File: config.mk
export PLATFORM = asap7
export DESIGN_NAME = mem_arbiter
export DESIGN_NICKNAME = d
export VERILOG_FILES = /design/src/rtl/mem_arb_pkg.sv /design/src/rtl/rr_arb2.sv /design/src/rtl/mem_arbiter.sv
export SDC_FILE = /design/constraint.sdc
export NUM_CORES = 1
export LEC_CHECK = 0
export BUFFER_PORTS_ARGS = -buffer_cell BUFx2_ASAP7_75t_R
export CAP_MARGIN = 20
export CORE_ASPECT_RATIO = 0.75
export CORE_UTILIZATION = 34
export CORNER = BC
export CTS_CLUSTER_SIZE = 20
export DETAILED_ROUTE_END_ITERATION = 10
export GPL_TIMING_DRIVEN = 0
export PLACE_DENSITY_LB_ADDON = 0.05
export SLEW_MARGIN = 40
export SYNTH_ARGS = -nofsm -noshare
export SYNTH_HDL_FRONTEND = slang
export SYNTH_SLANG_ARGS = --single-unit
File: constraint.sdc
# times in ps, capacitances in fF
create_clock -name clk -period 240 [get_ports clk]
set_clock_uncertainty 5 [all_clocks]
set_input_delay 12 -clock clk [delete_from_list [all_inputs] [get_ports clk]]
set_output_delay 12 -clock clk [all_outputs]
set_load 5 [all_outputs]
File: src/rtl/mem_arb_pkg.sv
// mem_arb_pkg
// Shared types and constants for the single-port memory arbiter:
//   arb_state_t : transaction sequencer state (IDLE, WAIT)
//   req_id_t    : requester identity (FETCH, DATA)
//   FUNCT3_WORD : access size forced on the memory port for instruction fetches
//   MAX_LATENCY : largest supported memory read latency
package mem_arb_pkg;

  typedef enum logic {
    IDLE = 1'b0,
    WAIT = 1'b1
  } arb_state_t;

  typedef enum logic {
    FETCH = 1'b0,
    DATA  = 1'b1
  } req_id_t;

  localparam logic [2:0] FUNCT3_WORD = 3'b010;
  localparam int         MAX_LATENCY = 4;

endpackage

File: src/rtl/rr_arb2.sv
// rr_arb2
// Two-input round-robin picker. While enabled, a lone requester is picked;
// on a tie the requester that did not win the previous pick is chosen.
// Ports:
//   clk, reset_n     : clock, asynchronous active-low reset
//   en               : arbitration allowed this cycle (port free)
//   f_req, d_req     : fetch / data requests
//   f_pick, d_pick   : one-hot pick (combinational), never both high
import mem_arb_pkg::*;

module rr_arb2 (
  input  logic clk,
  input  logic reset_n,
  input  logic en,
  input  logic f_req,
  input  logic d_req,
  output logic f_pick,
  output logic d_pick
);

  req_id_t last_grant;

  always_comb begin
    f_pick = 1'b0;
    d_pick = 1'b0;
    if (en) begin
      if (f_req && d_req) begin
        if (last_grant == FETCH) d_pick = 1'b1;
        else                     f_pick = 1'b1;
      end else begin
        f_pick = f_req;
        d_pick = d_req;
      end
    end
  end

  // Resets to FETCH so that DATA wins the first tie after reset.
  always_ff @(posedge clk or negedge reset_n) begin
    if (!reset_n) begin
      last_grant <= FETCH;
    end else if (d_pick) begin
      last_grant <= DATA;
    end else if (f_pick) begin
      last_grant <= FETCH;
    end
  end

endmodule

File: src/rtl/mem_arbiter.sv
// mem_arbiter
// Shares one memory port between the instruction-fetch and load/store
// requesters. One transaction in flight; completion is a registered pulse
// MEM_LATENCY cycles after the grant, routed to the requester that owned it.
//
// state | meaning
// ------+-----------------------------------------------------------
// IDLE  | no access in flight, port free for a grant
// WAIT  | access in flight; last WAIT cycle is the done cycle, in
//       | which the port is free again for a back-to-back grant
//
// Ports:
//   clk, reset_n                  : clock, asynchronous active-low reset
//   f_req/f_addr                  : fetch request and byte address
//   f_gnt/f_done/f_rdata/f_misalign : fetch accept, completion, data, misalign flag
//   d_req/d_we/d_addr/d_wdata/d_funct3 : data request fields
//   d_gnt/d_done/d_rdata          : data accept, completion, load data
//   mem_address/mem_data_in/mem_wren/mem_funct3 : shared port drive
//   mem_data_out                  : shared port read data
// MEM_LATENCY legal range is 1..MAX_LATENCY.
import mem_arb_pkg::*;

module mem_arbiter #(
  parameter int MEM_LATENCY = 1
) (
  input  logic        clk,
  input  logic        reset_n,
  input  logic        f_req,
  input  logic [31:0] f_addr,
  output logic        f_gnt,
  output logic        f_done,
  output logic [31:0] f_rdata,
  output logic        f_misalign,
  input  logic        d_req,
  input  logic        d_we,
  input  logic [31:0] d_addr,
  input  logic [31:0] d_wdata,
  input  logic [2:0]  d_funct3,
  output logic        d_gnt,
  output logic        d_done,
  output logic [31:0] d_rdata,
  output logic [31:0] mem_address,
  output logic [31:0] mem_data_in,
  output logic        mem_wren,
  output logic [2:0]  mem_funct3,
  input  logic [31:0] mem_data_out
);

  // Counter value in the done cycle; it counts WAIT cycles starting at 0.
  localparam logic [2:0] LAST_CNT = 3'(MEM_LATENCY - 1);

  arb_state_t state_q, state_d;
  logic [2:0] cnt_q, cnt_d;
  req_id_t    owner_q, owner_d;
  logic       we_q;
  logic       mis_q;
  logic       f_done_q;
  logic       d_done_q;

  logic done_cycle;
  logic free;
  logic gnt;
  logic f_mis_now;
  logic done_arm;

  assign done_cycle = (state_q == WAIT) && (cnt_q == LAST_CNT);
  assign free       = (state_q == IDLE) || done_cycle;
  assign gnt        = f_gnt | d_gnt;
  assign f_mis_now  = (f_addr[1:0] != 2'b00);

  rr_arb2 u_rr (
    .clk     (clk),
    .reset_n (reset_n),
    .en      (free),
    .f_req   (f_req),
    .d_req   (d_req),
    .f_pick  (f_gnt),
    .d_pick  (d_gnt)
  );

  // Memory port is driven only in the grant cycle. A misaligned fetch still
  // takes its slot but presents address 0 and never writes.
  always_comb begin
    mem_address = 32'h0;
    mem_data_in = 32'h0;
    mem_wren    = 1'b0;
    mem_funct3  = 3'b000;
    if (d_gnt) begin
      mem_address = d_addr;
      mem_data_in = d_wdata;
      mem_wren    = d_we;
      mem_funct3  = d_funct3;
    end else if (f_gnt) begin
      mem_address = f_mis_now ? 32'h0 : f_addr;
      mem_funct3  = FUNCT3_WORD;
    end
  end

  // A grant in the done cycle restarts WAIT directly; the counter never wraps
  // because the done cycle always leaves or restarts WAIT.
  always_comb begin
    state_d = state_q;
    cnt_d   = cnt_q;
    owner_d = owner_q;
    if (gnt) begin
      state_d = WAIT;
      cnt_d   = 3'd0;
      owner_d = d_gnt ? DATA : FETCH;
    end else if (done_cycle) begin
      state_d = IDLE;
      cnt_d   = 3'd0;
    end else if (state_q == WAIT) begin
      cnt_d   = 3'(cnt_q + 3'd1);
    end
    done_arm = (state_d == WAIT) && (cnt_d == LAST_CNT);
  end

  always_ff @(posedge clk or negedge reset_n) begin
    if (!reset_n) begin
      state_q  <= IDLE;
      cnt_q    <= 3'd0;
      owner_q  <= FETCH;
      we_q     <= 1'b0;
      mis_q    <= 1'b0;
      f_done_q <= 1'b0;
      d_done_q <= 1'b0;
    end else begin
      state_q  <= state_d;
      cnt_q    <= cnt_d;
      owner_q  <= owner_d;
      if (gnt) begin
        we_q  <= d_gnt & d_we;
        mis_q <= f_gnt & f_mis_now;
      end
      f_done_q <= done_arm && (owner_d == FETCH);
      d_done_q <= done_arm && (owner_d == DATA);
    end
  end

  assign f_done     = f_done_q;
  assign d_done     = d_done_q;
  assign f_misalign = f_done_q & mis_q;
  assign f_rdata    = (f_done_q && !mis_q) ? mem_data_out : 32'h0;
  assign d_rdata    = (d_done_q && !we_q)  ? mem_data_out : 32'h0;

endmodule

==> summary.md, run 1 <==
| Metric | Value |
|---|---|
| Status | `complete, no violations` |
| H-tree Lvls | `1` |
| Synthesized area per cell | `0.107 um2` |
| Cell Pwr Density | `10700 nW/um2` |
| Async S/R FF share, synth | `100%` |
| Ant diodes | `0` |
| Period utilization | `97.0%` |
| Worst path required time | `223 ps` |
| Cell depth of the worst flop-to-flop path | `5` |
| Die X | `11.3 um` |
| WL M2 | `333 um` |
| HP Class | `in2reg` |
| Crit Path Max Fanout | `10` |
| Compound-gate portion of the synthesized area | `24.3%` |
| Register area share after synthesis | `17.1%` |
| Setup WS post-layout | `7.17 ps` |
| Worst setup EP type | `primary output` |
| Slew margin rel. | `87.7%` |
| Chip height | `8.99 um` |
| M3 Routed Length | `447 um` |
| Die area | `102 um2` |
| Xor/xnor share of the synthesized area | `0%` |
| Min Tclk post-route | `233 ps` |
| Post-synthesis to final-layout area growth | `103%` |
| Post-Route WL | `1140 um` |
| Clock sinks | `10` |
| CTS Buf Count | `3` |
| CTS tree | `built` |
| GRT Util Overall | `12.9%` |
| First DRT Iteration DRCs | `55` |
| Final Wtd Congestion | `0.616` |
| WL M4 | `220 um` |
| Fmax | `4290 MHz` |
| Average wire per standard cell | `2.07 um` |
| Reg2reg start | `state_q` |
| Post-place setup slack | `33.0 ps` |
| Starting density of the core | `35.3%` |
| Number of setup violations in the final report | `0` |
| Worst-path clk slew | `14 ps` |
| Ranking of synthesized cells by area | `AND3x1 26%, DFFASRHQNx1 17%, AO32x1 16%` |
| Area share of the largest cell type after synthesis | `26.1%` |
| Num ports | `273` |
| Max-slew violations | `0` |
| Worst Setup SP | `cnt_q[1]` |
| Vias in the first global route | `3337` |
| Setup CP Type | `reg2out` |
| Top sig layer | `M5` |
| Adder-cell area share of the yosys netlist | `0%` |
| # DRC | `0` |
| Final instance area | `44.8 um2` |
| R2r setup slk | `66 ps` |
| Crit path DAT | `216 ps` |
| Global-route wire length before repair | `1670 um` |
| Synthesis-stage register bit count | `10` |
| RSZ-0062 raised after global routing | `false` |
| Layout cell share with drive strength beyond 1 | `71.4%` |
| CP endpoint | `mem_data_in[19]` |
| Port buffer count | `272` |
| Resized cells post-CTS | `0` |
| Least-Margin Pin Slew | `39.5 ps` |
| CTS Root Cell | `BUFx2` |
| Final net count | `637` |
| Synth Instances | `207` |
| YS warnings | `1` |
| Startpoint types | `register` |
| Worst hold margin | `3.79 ps` |
| Library cells used by synthesis | `26` |
| Clock buffer depth | `2` |
| Reg-to-Reg End | `we_q` |
| Synthesized area | `22.1 um2` |
| Hold Vio Cnt, Final | `0` |
| LEAKAGE | `27.9 nW` |
| Main combinational cell family by area after synthesis | `simple AND/OR/NAND/NOR gates` |
| Post-DP Area | `43.8 um2` |
| Simple-Gate Fraction of Synth Area | `45.1%` |
| Post-route ant nets | `0` |
| Synth area leader | `AND3x1` |
| Max Cap Viol | `0` |
| Fillers | `347` |
| Clock Latency Late Sink | `29 ps` |
| Core area | `62.7 um2` |
| Routed vias/inst | `6.48` |
| Peak supply drop | `2.75 mV` |
| Fin Setup TNS | `0 ps` |
| Main synth FF type | `DFFASRHQNx1` |
| Congestion Overflow GR | `0` |
| Largest net degree at the start of global routing | `11` |
| Most instantiated library cell after synthesis | `AND3x1` |
| Vias | `3566` |
| Core Rows | `25` |
| Drt pass-1 iters | `4` |
| HPWL Detailed | `1030 um` |
| Most frequent cells after synthesis | `66 x AND3x1, 37 x AND2x2, 30 x AO32x1, 17 x BUFx2, 10 x DFFASRHQNx1` |
[placed cells by master, fill, tap and decap left out, types with 2 or more instances in the layout]
master,count
AND2x2,37
AND3x1,66
AO21x1,2
AO22x1,2
AO32x1,30
BUFx2,298
BUFx3,8
BUFx6f,4
DFFASRHQNx1,10
INVx1,9
NAND2x1,3
NOR2x1,2
OA211x2,2
OA21x2,2
OAI21x1,3
OR4x1,2
TIEHIx1,10
[worst min-delay path by stage]
| stage | startpoint | endpoint | slack (ps) | cells after the start |
|---|---|---|---|---|
| after floorplan | reset_n | cnt_q[0] | -10 | 0 |
| after global placement | reset_n | cnt_q[2] | 12 | 1 |
| after detailed placement | reset_n | cnt_q[2] | 11 | 1 |
| after CTS | d_we | we_q | 4 | 3 |
| after global routing | d_we | we_q | 3 | 3 |
| final | d_we | we_q | 4 | 3 |
[report_power, final]
part	internal [mW]	switching, mW	leakage, nW	total [mW]
registers	0.0507	0.00341	1.11	0.0541
clock network	0.0353	0.0217	0.283	0.0570
logic	0.159	0.211	26.5	0.370
total	0.245	0.236	27.9	0.481
[per-stage QoR]
stage,utilization (%),power [mW],std cells
6_report,71.5,0.481,550
4_1_cts,71.3,0.481,549
2_1_floorplan,-,0.284,216
3_3_place_gp,69.9,0.421,538
3_5_place_dp,69.9,0.423,538
5_1_grt,71.5,0.495,550
[area by class of cell]
cell class,count,area [um2],share of cell area [%]
Tie cell,10,0.437,0.976
Timing Repair Buffer,280,20.4,45.6
Inverter,10,0.467,1.04
Buffer,28,2.46,5.50
Multi-Input combinational cell,158,15.4,34.3
Sequential cell,10,3.79,8.46
Tap cell,50,1.46,3.25
Clock buffer,4,0.394,0.878
[layer usage]
metal  vias up  GRT usage (%)
M3         403           22.3
M7           -              0
M1        1342              -
M4         152           9.10
M6           0              0
M2        1669           24.3
M5           0           8.38
[critical path: stages, from the launching register on]
cell	delay [ps]
DFFASRHQNx1	43
BUFx6f	18
NAND3x1	11
AO221x2	31
INVx3	12
BUFx4f	19
BUFx6f	16
AND2x2	15
BUFx2	19
[kinds of logic (layout without fill, tap and decap cells)]
kind of cell / after synthesis / count (layout)
other: 1 / 10
AOI/OAI and AO/OA: 45 / 45
buffers and inverters: 38 / 322
and+or+nand+nor: 113 / 113
DFF: 10 / 10
[state kept, by name, summed over array words and instances (netlist names)]
signal	cells
cnt_q	3
d_done	1
f_done	1
mis_q	1
owner_q	1
state_q	1
u_rr.last_grant	1
we_q	1
[timing repair]
| item | CTS | global route |
|---|---|---|
| pin swaps | 0 | 1 |
| hold buffers | 6 | 0 |
| setup endpoints to repair | 1 | 10 |
| setup buffers | 1 | 1 |
| hold endpoints to repair | 12 | 0 |
No activity file was read; power rests on OpenSTA's default activity.
==> run 2, diff against run 1 <==
--- a/config.mk
+++ b/config.mk
@@ -20 +20,2 @@
 export SYNTH_SLANG_ARGS = --single-unit
+export TNS_END_PERCENT = 100
==> constraint.sdc (replaced) <==
# times in ps, capacitances in fF
create_clock -name clk -period 240 [get_ports clk]
set_clock_uncertainty 5 [all_clocks]
set_input_delay 60 -clock clk [delete_from_list [all_inputs] [get_ports clk]]
set_output_delay 60 -clock clk [all_outputs]
set_load 5 [all_outputs]
==> summary.md, run 2 (synthesis gave the netlist of run 1 again) <==
| Metric | Value |
|---|---|
| Final net count | `648` |
| Sw frac | `46.0%` |
| CTS Buf Count | `3` |
| Chip height | `8.99 um` |
| Psw | `261 uW` |
| Cells after DPL | `538` |
| LEAKAGE | `38.3 nW` |
| Starting density of the core | `35.3%` |
| HP Class | `in2async` |
| Startpoint types | `register` |
| RSZ-0062 raised after global routing | `true` |
| Crit path cell chain | `BUFx6f > AO31x2 > OA211x2 > BUFx6f > AO32x1 > BUFx3` |
| CTS Root Cell | `BUFx2` |
| Peak supply drop | `3.21 mV` |
| Period utilization | `113%` |
| Combinational share of power | `80.4%` |
| Core Rows | `25` |
| H-tree Lvls | `1` |
| Most used cell, CP | `BUFx6f` |
| Worst-path clk slew | `14 ps` |
| Max reg flops | `3` |
| Clock Latency Late Sink | `29 ps` |
| HPWL Detailed | `1030 um` |
| Vias | `3858` |
| Pint | `307 uW` |
| CTS tree | `built` |
| Fmax | `3690 MHz` |
| Failing checks | `setup timing` |
| Status | `finished, violations left` |
| Most frequent cells in the layout | `222 x BUFx2, 66 x AND3x1, 54 x BUFx6f, 41 x BUFx3, 35 x AND2x4` |
| Most flop-heavy register | `cnt_q` |
| Congestion Overflow GR | `0` |
| Die area | `102 um2` |
| Setup CP Type | `reg2out` |
| Post-synthesis to final-layout area growth | `138%` |
| Ant diodes | `0` |
| R2r setup slk | `60 ps` |
| Hold Vio Cnt, Final | `0` |
| First DRT Iteration DRCs | `75` |
| Post-DP Area | `43.8 um2` |
| Final instance area | `52.7 um2` |
| Clock buffer depth | `2` |
| Layout cell share with drive strength beyond 1 | `72.0%` |
| Drt pass-1 iters | `4` |
| Reg-to-Reg End | `mis_q` |
| Slew margin rel. | `87.6%` |
| Slowest stage delay, CP | `43 ps` |
| Post-route ant nets | `0` |
| Min Tclk post-route | `271 ps` |
| Cell depth of the worst flop-to-flop path | `6` |
| # DRC | `0` |
| Worst hold margin | `23.8 ps` |
| Max Cap Viol | `0` |
| Fin Setup TNS | `-1692 ps` |
| Average wire per standard cell | `2.52 um` |
| Sequential share of power | `9.5%` |
| Clock sinks | `10` |
| Global-route wire length before repair | `1970 um` |
| Slowest cell on crit path | `DFFASRHQNx1` |
| Setup WS post-layout | `-31.1 ps` |
| Crit Path Max Fanout | `7` |
| Port buffer count | `272` |
| Reg2reg start | `cnt_q[0]` |
| Worst path required time | `175 ps` |
| Die X | `11.3 um` |
| Clk pwr share | `10.1%` |
| Final Wtd Congestion | `0.616` |
| Max-slew violations | `0` |
| Core area | `62.7 um2` |
| Worst setup EP type | `primary output` |
| Cell Pwr Density | `10800 nW/um2` |
| Post-Route WL | `1410 um` |
| Vias in the first global route | `3673` |
| Number of setup violations in the final report | `70` |
| Routed vias/inst | `6.88` |
| Crit path DAT | `206 ps` |
| Fin cells | `561` |
| Leading cell type in the layout, fill and taps excluded | `BUFx2` |
| GRT Util Overall | `15.7%` |
| Num ports | `273` |
| Hold-fix buffers, CTS | `0` |
| Least-Margin Pin Slew | `39.7 ps` |
| Largest net degree at the start of global routing | `11` |
==> run 2: changes by cell type in the layout (fill, tap and decap cells not counted), sizes merged <==
cell | before | now
BUF | 312 | 323
==> run 2: cell type report <==
| type | count | area (um2) |
|---|---|---|
| inverters | 10 | 0.481 |
| flip-flops and latches | 10 | 3.79 |
| tie cells | 10 | 0.437 |
| clock buffers | 4 | 0.394 |
| well taps | 50 | 1.46 |
| multi-input cells | 158 | 17.4 |
| plain buffers | 28 | 3.15 |
| fillers | 264 | 9.99 |
| repair buffers | 291 | 25.6 |
==> run 2: worst max-delay path by stage <==
stage                     startpoint  depth (start not counted)              end  slack, ps
after global routing        cnt_q[0]                          6  mem_address[23]        -36
after detailed placement       d_req                          8  mem_data_in[19]        -26
after CTS                    state_q                          5   mem_address[4]        -31
after global placement         d_req                          8  mem_data_in[24]        -25
after floorplan             cnt_q[2]                          5  mem_address[30]          7
final                       cnt_q[0]                          6  mem_address[23]        -31
==> run 2: through the flow <==
step / total power [mW] / setup slack [ps] / util, %
floorplan: 0.284 / 7.32 / -
finish: 0.569 / -31.1 / 84.1
global placement: 0.421 / -24.5 / 69.9
CTS: 0.545 / -30.7 / 81.3
global route: 0.582 / -36.4 / 84.1
detailed placement: 0.423 / -26.1 / 69.9
==> run 2: worst max-delay path: cells and delay by family, from the launching register on <==
kind,cells,cell delay (ps)
AOI/OAI and AO/OA,3,75
DFF,1,43
buffers and inverters,3,55
==> run 2: repair_timing <==
action / CTS / global route
gates cloned: 5 / 2
setup buffers: 10 / 2
endpoints found under the setup margin: 70 / 70
pin swaps: 33 / 1
resized for setup: 193 / 26
==> run 2: per-layer routing <==
layer / global-route usage, % / wire, um / vias up
M7: 0 / 0 / -
M6: 0 / 0 / 0
M5: 9.92 / 157 / 0
M4: 11.8 / 263 / 156
M3: 29.5 / 619 / 470
M2: 26.5 / 374 / 1868
M1: - / - / 1364
==> run 2: power by group through the flow <==
| stage | clock network [mW] | registers (mW) | logic [mW] |
|---|---|---|---|
| 6_report | 0.0573 | 0.0540 | 0.458 |
| 5_1_grt | 0.0597 | 0.0542 | 0.468 |
| 4_1_cts | 0.0572 | 0.0540 | 0.434 |
| 3_5_place_dp | 0 | 0.0552 | 0.368 |
| 3_3_place_gp | 0 | 0.0550 | 0.366 |
| 2_1_floorplan | 0 | 0.0547 | 0.229 |
==> run 3, diff against run 2 <==
Settings changed: SETUP_SLACK_MARGIN set to 15.0.
==> summary.md, run 3 (synthesis gave the netlist of run 1 again) <==
| Metric | Value |
|---|---|
| First DRT Iteration DRCs | `61` |
| Psw | `250 uW` |
| Crit path DAT | `202 ps` |
| Post-Route WL | `1260 um` |
| Final net count | `640` |
| R2r setup slk | `72 ps` |
| Min Tclk post-route | `267 ps` |
| Cells after DPL | `538` |
| Least-Margin Pin Slew | `43.1 ps` |
| Post-synthesis to final-layout area growth | `128%` |
| Average wire per standard cell | `2.28 um` |
| Starting density of the core | `35.3%` |
| CTS tree | `built` |
| Reg-to-Reg End | `u_rr.last_grant` |
| Combinational share of power | `79.6%` |
| Peak supply drop | `3.04 mV` |
| Vias | `3603` |
| Layout cell share with drive strength beyond 1 | `76.9%` |
| H-tree Lvls | `1` |
| Reg area | `3.79 um2` |
| Routed vias/inst | `6.52` |
| Clock Latency Late Sink | `29 ps` |
| Port buffer count | `272` |
| Most flop-heavy register | `cnt_q` |
| Setup CP Type | `reg2out` |
| Post-route ant nets | `0` |
| CTS Buf Count | `3` |
| Max Cap Viol | `0` |
| Vias in the first global route | `3472` |
| Sw frac | `45.8%` |
| Die X | `11.3 um` |
| Max reg flops | `3` |
| HPWL Detailed | `1030 um` |
| Core Rows | `25` |
| Num ports | `273` |
| # DRC | `0` |
| Max-slew violations | `0` |
| Global-route wire length before repair | `1810 um` |
| CTS Root Cell | `BUFx2` |
| Ant diodes | `0` |
| Most frequent cells in the layout | `230 x BUFx2, 66 x AND3x1, 56 x BUFx6f, 27 x AND2x2, 26 x AO32x2` |
| Period utilization | `111%` |
| Crit Path Max Fanout | `7` |
| Worst setup EP type | `primary output` |
| Worst-path clk slew | `15 ps` |
| Die area | `102 um2` |
| Leading cell type in the layout, fill and taps excluded | `BUFx2` |
| Fin cells | `553` |
| Reg2reg start | `cnt_q[1]` |
| Hold-fix buffers, CTS | `0` |
| Setup WS post-layout | `-27.4 ps` |
| Fmax | `3740 MHz` |
| LEAKAGE | `35.1 nW` |
| GRT Util Overall | `14.2%` |
| Clock sinks | `10` |
| Congestion Overflow GR | `0` |
| RSZ-0062 raised after global routing | `true` |
| Chip height | `8.99 um` |
| Post-place setup slack | `-23.8 ps` |
| Startpoint types | `register` |
| Cell Pwr Density | `10800 nW/um2` |
| Clock buffer depth | `2` |
| Slew margin rel. | `86.5%` |
| Failing checks | `setup timing` |
| Status | `finished, violations left` |
| Area occupied by multi-input gates | `16.3 um2` |
| Fillers | `333` |
| HP Class | `in2async` |
| Clk pwr share | `10.5%` |
| Core Util, Final | `80.3%` |
| Core area | `62.7 um2` |
| Cell depth of the worst flop-to-flop path | `6` |
| Drt pass-1 iters | `3` |
| Hold Vio Cnt, Final | `0` |
| Worst path required time | `175 ps` |
| Number of setup violations in the final report | `70` |
| Pint | `296 uW` |
| Largest net degree at the start of global routing | `11` |
| Sequential share of power | `9.9%` |
| Final Wtd Congestion | `0.624` |
[run 3: cell count changes in the layout (fill, tap and decap cells not counted), sizes merged]
cell	delta
BUF	-8
[run 3: layer usage]
layer | vias to the layer above | part of all wire, % | GRT usage, % | routed length [um]
M6 | 6 | 0.79 | 1.39 | 10
M4 | 171 | 18 | 9.79 | 222
M7 | - | 0 | 0 | 0
M3 | 392 | 42 | 27.1 | 531
M2 | 1674 | 26 | 23.8 | 332
M5 | 12 | 13 | 8.98 | 164
M1 | 1348 | - | - | -
[run 3: power by group through the flow]
stage	sequential, mW	clock, mW	combinational [mW]
2_1_floorplan	0.0547	0	0.240
6_report	0.0539	0.0576	0.435
4_1_cts	0.0539	0.0581	0.426
3_3_place_gp	0.0551	0	0.377
5_1_grt	0.0540	0.0602	0.445
3_5_place_dp	0.0551	0	0.378
[run 3: timing repair]
item,4_1_cts,5_1_grt
pin swaps,8,6
resized for setup,160,13
gates cloned,1,1
setup buffers,8,1
setup endpoints to repair,99,110
[run 3: worst max path at each step]
stage                     startpoint               to  slack (ps)  depth (start not counted)
final                       cnt_q[0]  mem_data_in[16]         -27                          8
after floorplan              state_q  mem_address[25]          11                          4
after global routing        cnt_q[0]  mem_data_in[16]         -31                          8
after global placement         d_req  mem_data_in[22]         -23                          8
after detailed placement       d_req  mem_data_in[17]         -24                          8
after CTS                   cnt_q[2]  mem_data_in[17]         -27                          7
[run 3: cell type report]
class                   count  share of cell area (%)
flip-flops and latches     10                    7.53
clock buffers               4                   0.782
multi-input cells         158                    32.4
inverters                  10                   0.984
repair buffers            283                    48.3
plain buffers              28                    6.25
well taps                  50                    2.90
tie cells                  10                   0.869
[run 3: worst max-delay path, stage by stage, from the launching register on]
cell,delay (ps)
DFFASRHQNx1,43
BUFx6f,17
NAND3x1,12
AO221x2,26
INVx4,11
BUFx6f,17
BUFx6f,15
AND2x4,14
BUFx6f,13
[run 3: stage by stage]
stage	setup TNS, ps	cell area [um2]	hold slack, ps	power [mW]
2_1_floorplan	0	23.6	33.2	0.294
3_3_place_gp	-1095	44.9	34.8	0.432
3_5_place_dp	-1157	44.9	34.9	0.433
4_1_cts	-1635	49.9	24.0	0.538
5_1_grt	-1864	50.4	23.6	0.559
6_report	-1586	50.4	24.2	0.546
